$ cat config.mk
export PLATFORM = asap7
export DESIGN_NAME = tone_sequencer
export DESIGN_NICKNAME = d
export VERILOG_FILES = /design/src/rtl/tone_sequencer.sv
export SDC_FILE = /design/constraint.sdc
export NUM_CORES = 1
export LEC_CHECK = 0
export BUFFER_PORTS_ARGS = -buffer_cell BUFx2_ASAP7_75t_R
export CAP_MARGIN = 20
export CELL_PAD_IN_SITES_DETAIL_PLACEMENT = 0
export CELL_PAD_IN_SITES_GLOBAL_PLACEMENT = 1
export CORE_UTILIZATION = 55
export CORNER = BC
export CTS_BUF_LIST = BUFx4_ASAP7_75t_R BUFx8_ASAP7_75t_R
export DETAILED_ROUTE_END_ITERATION = 10
export PLACE_DENSITY = 0.88
export SLEW_MARGIN = 40
export SYNTH_ARGS = -nofsm -noshare
export SYNTH_HDL_FRONTEND = slang
export SYNTH_SLANG_ARGS = --single-unit
export TNS_END_PERCENT = 1
$ cat constraint.sdc
# times in ps, capacitances in fF
create_clock -name clk_i -period 493 [get_ports clk_i]
set_clock_uncertainty 10 [all_clocks]
set_input_delay 98.6 -clock clk_i [delete_from_list [all_inputs] [get_ports clk_i]]
set_output_delay 98.6 -clock clk_i [all_outputs]
set_load 1 [all_outputs]
$ cat src/rtl/tone_sequencer.sv
// Step-table melody controller that drives one clkgen voice through its maxval and silencing reset.
// Optional feature macro NOTE_SEQ_GAP_EN: adds a one-tick silent gap after every sounding note.
module tone_sequencer #(
    parameter int N      = 8,
    parameter int DUR_W  = 12,
    parameter int ADDR_W = 4
) (
    input  logic              clk_i,
    input  logic              reset,
    input  logic              wr_en,
    input  logic [ADDR_W-1:0] wr_addr,
    input  logic [N+DUR_W:0]  wr_data,
    input  logic              start_i,
    input  logic              stop_i,
    input  logic              loop_i,
    input  logic              tick_i,
    output logic [N-1:0]      maxval_o,
    output logic              tone_rst_o,
    output logic              busy_o,
    output logic [ADDR_W-1:0] step_o,
    output logic              done_o
);
    localparam int WORD_W = 1 + N + DUR_W;
    localparam int DEPTH  = 2 ** ADDR_W;

    localparam logic [2:0] S_IDLE  = 3'd0;
    localparam logic [2:0] S_FETCH = 3'd1;
    localparam logic [2:0] S_EVAL  = 3'd2;
    localparam logic [2:0] S_PLAY  = 3'd3;
    localparam logic [2:0] S_DONE  = 3'd5;
`ifdef NOTE_SEQ_GAP_EN
    localparam logic [2:0] S_GAP   = 3'd4;
`endif

    logic [WORD_W-1:0] r_table [DEPTH];
    logic [WORD_W-1:0] r_rd_word;
    logic [2:0]        r_state;
    logic [ADDR_W-1:0] r_step;
    logic [DUR_W-1:0]  r_count;
    logic [N-1:0]      r_maxval;
    logic              r_tone_rst;
    logic              r_busy;
    logic              r_done;

    logic [2:0]        w_state_next;
    logic [ADDR_W-1:0] w_step_next;
    logic [DUR_W-1:0]  w_count_next;
    logic [N-1:0]      w_maxval_next;
    logic              w_tone_rst_next;
    logic              w_busy_next;
    logic              w_done_next;
    logic              w_advance;
    logic              w_finish;

    logic              w_rd_rest;
    logic [N-1:0]      w_rd_maxval;
    logic [DUR_W-1:0]  w_rd_dur;

    assign w_rd_rest   = r_rd_word[N+DUR_W];
    assign w_rd_maxval = r_rd_word[N+DUR_W-1:DUR_W];
    assign w_rd_dur    = r_rd_word[DUR_W-1:0];

    // Read-before-write: a same-cycle write to the fetched address yields the old word.
    always_ff @(posedge clk_i) begin
        if (wr_en) begin
            r_table[wr_addr] <= wr_data;
        end
        if (r_state == S_FETCH) begin
            r_rd_word <= r_table[r_step];
        end
    end

    always_comb begin
        w_state_next    = r_state;
        w_step_next     = r_step;
        w_count_next    = r_count;
        w_maxval_next   = r_maxval;
        w_tone_rst_next = r_tone_rst;
        w_busy_next     = r_busy;
        w_done_next     = 1'b0;
        w_advance       = 1'b0;
        w_finish        = 1'b0;

        case (r_state)
            S_IDLE: begin
                if (start_i && !stop_i) begin
                    w_state_next = S_FETCH;
                    w_step_next  = '0;
                    w_busy_next  = 1'b1;
                end
            end
            S_FETCH: w_state_next = S_EVAL;
            S_EVAL: begin
                if (w_rd_dur == '0) begin
                    // A marker at step 0 always ends playback so an empty loop cannot spin.
                    if (r_step == '0 || !loop_i) begin
                        w_finish = 1'b1;
                    end else begin
                        w_step_next  = '0;
                        w_state_next = S_FETCH;
                    end
                end else begin
                    w_maxval_next   = w_rd_maxval;
                    w_tone_rst_next = w_rd_rest;
                    w_count_next    = w_rd_dur;
                    w_state_next    = S_PLAY;
                end
            end
            S_PLAY: begin
                if (tick_i) begin
                    if (r_count == DUR_W'(1)) begin
`ifdef NOTE_SEQ_GAP_EN
                        if (!r_tone_rst) begin
                            w_tone_rst_next = 1'b1;
                            w_state_next    = S_GAP;
                        end else begin
                            w_advance = 1'b1;
                        end
`else
                        w_advance = 1'b1;
`endif
                    end else begin
                        w_count_next = r_count - DUR_W'(1);
                    end
                end
            end
`ifdef NOTE_SEQ_GAP_EN
            S_GAP: begin
                if (tick_i) begin
                    w_advance = 1'b1;
                end
            end
`endif
            S_DONE:  w_state_next = S_IDLE;
            default: w_state_next = S_IDLE;
        endcase

        // Incrementing the all-ones step wraps to 0, which is exactly the loop restart.
        if (w_advance) begin
            if ((&r_step) && !loop_i) begin
                w_finish = 1'b1;
            end else begin
                w_step_next  = r_step + ADDR_W'(1);
                w_state_next = S_FETCH;
            end
        end

        if (stop_i && r_state != S_IDLE && r_state != S_DONE) begin
            w_finish = 1'b1;
        end

        // Finishing discards any note latched this cycle; maxval keeps its last value.
        if (w_finish) begin
            w_state_next    = S_DONE;
            w_step_next     = r_step;
            w_count_next    = r_count;
            w_maxval_next   = r_maxval;
            w_tone_rst_next = 1'b1;
            w_busy_next     = 1'b0;
            w_done_next     = 1'b1;
        end
    end

    always_ff @(posedge clk_i) begin
        if (reset) begin
            r_state    <= S_IDLE;
            r_step     <= '0;
            r_count    <= '0;
            r_maxval   <= '0;
            r_tone_rst <= 1'b1;
            r_busy     <= 1'b0;
            r_done     <= 1'b0;
        end else begin
            r_state    <= w_state_next;
            r_step     <= w_step_next;
            r_count    <= w_count_next;
            r_maxval   <= w_maxval_next;
            r_tone_rst <= w_tone_rst_next;
            r_busy     <= w_busy_next;
            r_done     <= w_done_next;
        end
    end

    assign maxval_o   = r_maxval;
    assign tone_rst_o = r_tone_rst;
    assign busy_o     = r_busy;
    assign step_o     = r_step;
    assign done_o     = r_done;

endmodule

==> impl_metrics.sql, run 1 <==
INSERT INTO impl_metrics (metric_group, metric, value, unit) VALUES
('global_routing', 'largest_net_degree_at_the_start_of_global_routing', '122', ''),
('cells_and_area', 'stdcell_count', '2250', ''),
('worst_setup_path', 'cp_data_arrival_time', '299', 'ps'),
('placement', 'portBuffers', '46', ''),
('routing', 'drc', '0', ''),
('clock_network', 'cts_tree', 'built', ''),
('synthesis', 'async_flop_share', '0', '%'),
('timing', 'max-slew-margin-rel', '26.30', '%'),
('clock_network', 'tritoncts_buffer_count', '44', ''),
('global_routing', 'm4_usage', '2.379', '%'),
('die', 'dieHeight', '23.74', 'um'),
('synthesis', 'top_cell_type_by_total_area_after_synthesis', 'DFFHQNx1_ASAP7_75t_R', ''),
('synthesis', 'synth_adder_area_share', '0', '%'),
('clock_network', 'cts-resized-gates', '0', ''),
('global_routing', 'grt.m3_usage', '23.27', '%'),
('global_routing', 'grt_usage', '11.52', '%'),
('global_routing', 'grt_pass1_wl', '8.255', 'mm'),
('worst_setup_path', 'end_kind', 'output pin', ''),
('timing', 'hold_viol', '0', ''),
('timing', 'finalCritPeriodShare', '82.65', '%'),
('synthesis', 'yosys_most_used_dff', 'DFFHQNx1_ASAP7_75t_R', ''),
('placement', 'weighted_congestion_at_the_end_of_routability_driven_global_placement', '0.5458', ''),
('status', 'status', 'complete, no violations', ''),
('synthesis', 'synth.lib_cells_used.distinct', '31', ''),
('placement', 'total_instance_count_after_detailed_placement', '2167', ''),
('cells_and_area', 'layout-drive-gt1-share', '18.52', '%'),
('routing', 'first_iter_violations', '394', ''),
('die', 'core', '468.9', 'um^2'),
('synthesis', 'postSynthRegisterBits', '386', ''),
('routing', 'wirelength', '5.467', 'mm'),
('power', 'p_leak', '0.1659', 'uW'),
('die', 'initial_core_util', '55.45', '%'),
('worst_setup_path', 'timing.critical_path.fanout_max', '41', ''),
('synthesis', 'synthesis.nets', '2151', ''),
('synthesis', 'synthesis.yosys.warnings', '1', ''),
('synthesis', 'seq_area_frac_synth', '43.29', '%'),
('global_routing', 'first_global_vias', '15120', ''),
('timing', 'period_minus_slack', '407.5', 'ps'),
('power', 'power_per_cell_area', '14310', 'nW/um^2'),
('placement', 'post-dp-hpwl', '3.195', 'mm'),
('timing', 'holdWs', '29.01', 'ps'),
('power', 'peak_ir_drop_on_the_vdd_network', '6.197', 'mV'),
('clock_network', 'cts.root.buffer_cell', 'BUFx8_ASAP7_75t_R', ''),
('routing', 'mean_routed_wirelength_per_cell', '2.430', 'um'),
('timing', 'report.final.slew_viol_count', '0', ''),
('timing', 'totalNegativeSetupSlack', '0', 'ps'),
('cells_and_area', 'flow.area_growth_from_synthesis', '3.830', '%'),
('die', 'row_count', '80', ''),
('synthesis', 'yosys.cell_count.top_type', 'DFFHQNx1_ASAP7_75t_R', ''),
('clock_network', 'path_clk_slew', '12', 'ps'),
('clock_network', 'max-clock-path-buffers', '3', ''),
('die', 'ios', '47', ''),
('global_routing', 'grt-ovfl-total', '0', ''),
('routing', 'routed_via_count', '17420', ''),
('die', 'die_x', '23.74', 'um'),
('cells_and_area', 'final_design_area_no_fill', '270.0', 'um^2'),
('global_routing', 'gr_layer_usage_m2', '28.15', '%'),
('synthesis', 'postSynthAreaPerCell', '0.1227', 'um^2'),
('clock_network', 'clkSinkCount', '386', ''),
('synthesis', 'synth.top_cells.by_area', 'DFFHQNx1_ASAP7_75t_R, AO21x1_ASAP7_75t_R, NOR2x1_ASAP7_75t_R, OA211x2_ASAP7_75t_R, NAND2x1_ASAP7_75t_R', ''),
('worst_hold_path', 'min_path_type', 'reg2reg', ''),
('worst_setup_path', 'required', '384', 'ps'),
('cells_and_area', 'layout.filler_cells', '2467', ''),
('timing', 'clock.fmax', '2454', 'MHz'),
('synthesis', 'synth_top_cell_area_share', '43.29', '%'),
('routing', 'drt_first_pass_iters', '4', ''),
('synthesis', 'synth.cells.most_frequent', 'DFFHQNx1_ASAP7_75t_R, AO21x1_ASAP7_75t_R, NOR2x1_ASAP7_75t_R', ''),
('clock_network', 'cts-htree-levels', '2', ''),
('clock_network', 'cts_hold_buf', '0', ''),
('placement', 'area_after_detailed_placement', '256.9', 'um^2'),
('global_routing', 'grt_busiest_layer', 'M2', '');
[worst max-delay path: stages (launching register included)]
cell and delay, ps:
DFFHQNx3_ASAP7_75t_R 82, INVx1_ASAP7_75t_R 77, BUFx3_ASAP7_75t_R 44, BUFx2_ASAP7_75t_R 22
[area by class of cell]
cell class,instances,area [um^2],share of cell area (%)
Tap cell,160,4.666,1.728
Timing Repair Buffer,74,7.086,2.625
Clock inverter,6,0.3499,0.1296
Sequential cell,386,112.6,41.72
Multi-Input combinational cell,1337,124.6,46.15
Clock buffer,71,11.18,4.142
Inverter,216,9.477,3.510
[logic make-up (layout without fill, tap and decap cells)]
group           count (synthesis)  in the layout
buf+inv                       396            367
compound gates                582            582
flops                         386            386
xor+xnor                        2              2
simple gates                  753            753
[sequential cells by signal (all words and copies together), names as in the netlist]
register	cells
r_rd_word	21
r_count	12
maxval_o	8
r_state	3
step_o	4
r_table	336
tone_rst_o	1
busy_o	1
[per-layer routing]
metal,wire [um],vias to the layer above,part of all wire (%)
M2,2183,9433,40
M7,0,-,0
M3,2593,989,47
M1,-,6889,-
M5,157,4,2.9
M6,2,0,0.037
M4,530,109,9.7
[stage by stage]
step	total power, uW	worst slack [ps]	utilization, %
CTS	3863	82.10	57.24
global placement	2881	155.8	54.78
detailed placement	2891	154.1	54.78
finish	3864	85.51	57.57
global route	3969	74.19	57.57
floorplan	2792	219.3	-
[power by group]
part           internal (uW)  switching, uW
combinational            545            383
sequential              1690            250
clock                    576            419
[final timing paths]
path	start	to	slack, ps	cells past startpoint
max	step_o[1]$_SDFFE_PP0N_	step_o[1]	86	3
min	busy_o$_SDFFE_PP0P_	busy_o$_SDFFE_PP0P_	29	1
max reg2reg	step_o[0]$_SDFFE_PP0N_	r_rd_word[3]$_DFFE_PP_	152	6
min reg2reg	busy_o$_SDFFE_PP0P_	busy_o$_SDFFE_PP0P_	29	1
[placed cells by master, fill, tap and decap left out, types with 2 or more instances in the layout]
cell / n
AO32x1_ASAP7_75t_R: 6
XOR2x2_ASAP7_75t_R: 2
AOI21x1_ASAP7_75t_R: 5
INVx2_ASAP7_75t_R: 6
OR4x1_ASAP7_75t_R: 6
AND5x1_ASAP7_75t_R: 6
AND2x2_ASAP7_75t_R: 16
BUFx16f_ASAP7_75t_R: 3
AOI221x1_ASAP7_75t_R: 3
NAND2x1_ASAP7_75t_R: 186
DFFHQNx3_ASAP7_75t_R: 2
OR3x1_ASAP7_75t_R: 109
AND4x1_ASAP7_75t_R: 15
BUFx8_ASAP7_75t_R: 54
BUFx4_ASAP7_75t_R: 17
OR2x2_ASAP7_75t_R: 4
DFFHQNx1_ASAP7_75t_R: 384
BUFx6f_ASAP7_75t_R: 5
BUFx3_ASAP7_75t_R: 18
AO21x1_ASAP7_75t_R: 352
OA211x2_ASAP7_75t_R: 181
OAI21x1_ASAP7_75t_R: 5
NOR2x1_ASAP7_75t_R: 350
AND3x1_ASAP7_75t_R: 58
OA21x2_ASAP7_75t_R: 26
INVx1_ASAP7_75t_R: 215
BUFx2_ASAP7_75t_R: 46
No activity file was read; power rests on OpenSTA's default activity.
==> inputs of run 2 (changes only) <==
--- a/config.mk
+++ b/config.mk
@@ -9,11 +9,11 @@
 export CAP_MARGIN = 20
 export CELL_PAD_IN_SITES_DETAIL_PLACEMENT = 0
 export CELL_PAD_IN_SITES_GLOBAL_PLACEMENT = 1
-export CORE_UTILIZATION = 55
+export CORE_UTILIZATION = 46
 export CORNER = BC
 export CTS_BUF_LIST = BUFx4_ASAP7_75t_R BUFx8_ASAP7_75t_R
 export DETAILED_ROUTE_END_ITERATION = 10
-export PLACE_DENSITY = 0.88
+export PLACE_DENSITY = 0.78
 export SLEW_MARGIN = 40
 export SYNTH_ARGS = -nofsm -noshare
 export SYNTH_HDL_FRONTEND = slang
==> constraint.sdc (replaced) <==
# times in ps, capacitances in fF
create_clock -name clk_i -period 350 [get_ports clk_i]
set_clock_uncertainty 10 [all_clocks]
set_input_delay 70 -clock clk_i [delete_from_list [all_inputs] [get_ports clk_i]]
set_output_delay 70 -clock clk_i [all_outputs]
set_load 1 [all_outputs]
==> impl_metrics.sql, run 2 (synthesized netlist as in run 1, its figures left out) <==
INSERT INTO impl_metrics (metric_group, metric, value, unit) VALUES
('worst_setup_path', 'timing.critical_path.from_type', 'register', ''),
('clock_network', 'cts.root.buffer_cell', 'BUFx8_ASAP7_75t_R', ''),
('cells_and_area', 'layout.area.seq', '112.6', 'um^2'),
('global_routing', 'grt_usage', '9.636', '%'),
('clock_network', 'tritoncts_buffer_count', '45', ''),
('cells_and_area', 'layout-drive-gt1-share', '19.33', '%'),
('clock_network', 'cts-htree-levels', '2', ''),
('placement', 'preCtsSetupSlack', '68.74', 'ps'),
('worst_setup_path', 'end_kind', 'output pin', ''),
('worst_setup_path', 'cp_data_arrival_time', '244', 'ps'),
('timing', 'max_slew.worst_pin.slew', '203.6', 'ps'),
('cells_and_area', 'regMostFlops', 'r_table', ''),
('routing', 'postRouteAntennaNets', '0', ''),
('global_routing', 'grt-ovfl-total', '0', ''),
('power', 'power_per_cell_area', '20030', 'nW/um^2'),
('cells_and_area', 'final_net_count', '2115', ''),
('timing', 'unrepaired_setup_endpoints_after_global_routing', 'false', ''),
('power', 'power.share.clock', '26.4', '%'),
('die', 'initial_core_util', '46.69', '%'),
('power', 'net_load_switching_power', '1465', 'uW'),
('die', 'dieHeight', '25.77', 'um'),
('timing', 'report.final.slew_viol_count', '0', ''),
('worst_hold_path', 'min_path_type', 'in2reg', ''),
('cells_and_area', 'layout.filler_cells', '2852', ''),
('cells_and_area', 'leading_cell_type_in_the_layout_fill_and_taps_excluded', 'DFFHQNx1_ASAP7_75t_R', ''),
('timing', 'max-slew-margin-rel', '36.39', '%'),
('global_routing', 'grt_pass1_wl', '8.169', 'mm'),
('cells_and_area', 'top_library_cells_by_usage_in_the_layout_fill_and_taps_aside', 'DFFHQNx1_ASAP7_75t_R, AO21x1_ASAP7_75t_R, NOR2x1_ASAP7_75t_R', ''),
('die', 'ios', '47', ''),
('power', 'internal_power', '3997', 'uW'),
('die', 'core', '556.9', 'um^2'),
('worst_setup_path', 'required', '270', 'ps'),
('clock_network', 'cts-resized-gates', '0', ''),
('power', 'peak_ir_drop_on_the_vdd_network', '4.906', 'mV'),
('cells_and_area', 'flow.area_growth_from_synthesis', '4.845', '%'),
('placement', 'portBuffers', '46', ''),
('power', 'p_comb_share', '23.7', '%'),
('placement', 'weighted_congestion_at_the_end_of_routability_driven_global_placement', '0.5660', ''),
('cells_and_area', 'diodes', '0', ''),
('timing', 'hold_viol', '0', ''),
('clock_network', 'max-clock-path-buffers', '3', ''),
('global_routing', 'largest_net_degree_at_the_start_of_global_routing', '72', ''),
('clock_network', 'path_clk_slew', '12', 'ps'),
('flow_run', 'max-cap-violations', '0', ''),
('die', 'row_count', '87', ''),
('clock_network', 'cts_tree', 'built', ''),
('worst_setup_path', 'timing.critical_path.fanout_max', '40', ''),
('die', 'die_x', '25.77', 'um'),
('cells_and_area', 'multi_input_comb_area', '124.6', 'um^2'),
('die', 'die_footprint', '664.3', 'um^2'),
('power', 'seqPwrFrac', '49.9', '%'),
('clock_network', 'insertion_delay', '66', 'ps'),
('clock_network', 'clkSinkCount', '386', ''),
('routing', 'drc', '0', ''),
('routing', 'first_iter_violations', '367', ''),
('routing', 'route.detailed.vias_per_inst', '7.632', ''),
('placement', 'area_after_detailed_placement', '260.7', 'um^2'),
('timing', 'postLayoutSetupSlackWorst', '26.01', 'ps'),
('clock_network', 'cts_hold_buf', '0', ''),
('placement', 'post-dp-hpwl', '3.320', 'mm'),
('routing', 'mean_routed_wirelength_per_cell', '2.383', 'um'),
('timing', 'totalNegativeSetupSlack', '0', 'ps'),
('global_routing', 'first_global_vias', '14910', ''),
('routing', 'routed_via_count', '17440', ''),
('status', 'status', 'complete, no violations', ''),
('cells_and_area', 'largest_register_ff_count', '336', ''),
('timing', 'clock.fmax', '3086', 'MHz'),
('timing', 'finalCritPeriodShare', '92.57', '%'),
('power', 'p_leak', '0.1693', 'uW'),
('cells_and_area', 'layout_top_registers', 'r_table x336, r_rd_word x21, r_count x12', ''),
('power', 'netSwitchingFraction', '26.82', '%'),
('timing', 'setup_viol', '0', ''),
('cells_and_area', 'final_design_area_no_fill', '272.6', 'um^2'),
('worst_setup_path', 'worst-setup-path-type', 'reg2out', ''),
('routing', 'wirelength', '5.446', 'mm'),
('routing', 'drt_first_pass_iters', '4', ''),
('clock_network', 'post-cts-setup-buffers', '0', ''),
('timing', 'period_minus_slack', '324.0', 'ps');
run 2: cell types whose count changed in the layout (fill, tap and decap cells not counted), sizes merged:
cell  change
INV       -3
BUF      +24
run 2: layout make-up:
| cell class | count | area share [%] |
|---|---|---|
| multi-input combinational | 1337 | 45.70 |
| sequential | 386 | 41.31 |
| clock buffer | 72 | 4.273 |
| inverter | 216 | 3.476 |
| timing repair buffer | 97 | 3.295 |
| tap | 174 | 1.861 |
| clock inverter | 3 | 0.08023 |
run 2: final timing paths:
path / from / end / slack (ps) / cells past startpoint
min: reset / r_count[9]$_SDFFE_PP0P_ / 20 / 2
min reg2reg: busy_o$_SDFFE_PP0P_ / busy_o$_SDFFE_PP0P_ / 27 / 1
max reg2reg: step_o[1]$_SDFFE_PP0N_ / r_rd_word[10]$_DFFE_PP_ / 55 / 6
max: step_o[2]$_SDFFE_PP0N_ / step_o[2] / 26 / 4
run 2: power groups by stage:
stage	Combinational (uW)	Clock [uW]	Sequential, uW
2_1_floorplan	1200	0	2730
3_3_place_gp	1280	0	2770
3_5_place_dp	1290	0	2770
4_1_cts	1290	1460	2720
5_1_grt	1360	1510	2750
6_report	1300	1440	2720
run 2: metrics by stage:
stage / std cells / hold WS, ps / power (uW) / util (%)
2_1_floorplan: 2119 / 25.20 / 3932 / -
3_3_place_gp: 2210 / 27.23 / 4044 / 46.82
3_5_place_dp: 2210 / 27.22 / 4057 / 46.82
4_1_cts: 2285 / 15.72 / 5473 / 48.95
5_1_grt: 2285 / 17.79 / 5620 / 48.95
6_report: 2285 / 20.47 / 5462 / 48.95
run 2: critical path, cell delays in order (launching register included):
cell and delay [ps]:
DFFHQNx1_ASAP7_75t_R 38, BUFx3_ASAP7_75t_R 25, INVx1_ASAP7_75t_R 31, BUFx3_ASAP7_75t_R 51, BUFx2_ASAP7_75t_R 27
run 2: per-layer routing:
metal | routed length, um | share of wire, % | track usage (%)
M4 | 523 | 9.6 | 2.356
M7 | 0 | 0 | 0
M6 | 0 | 0 | 0
M3 | 2381 | 44 | 17.68
M5 | 163 | 3.0 | 2.243
M2 | 2377 | 44 | 25.03
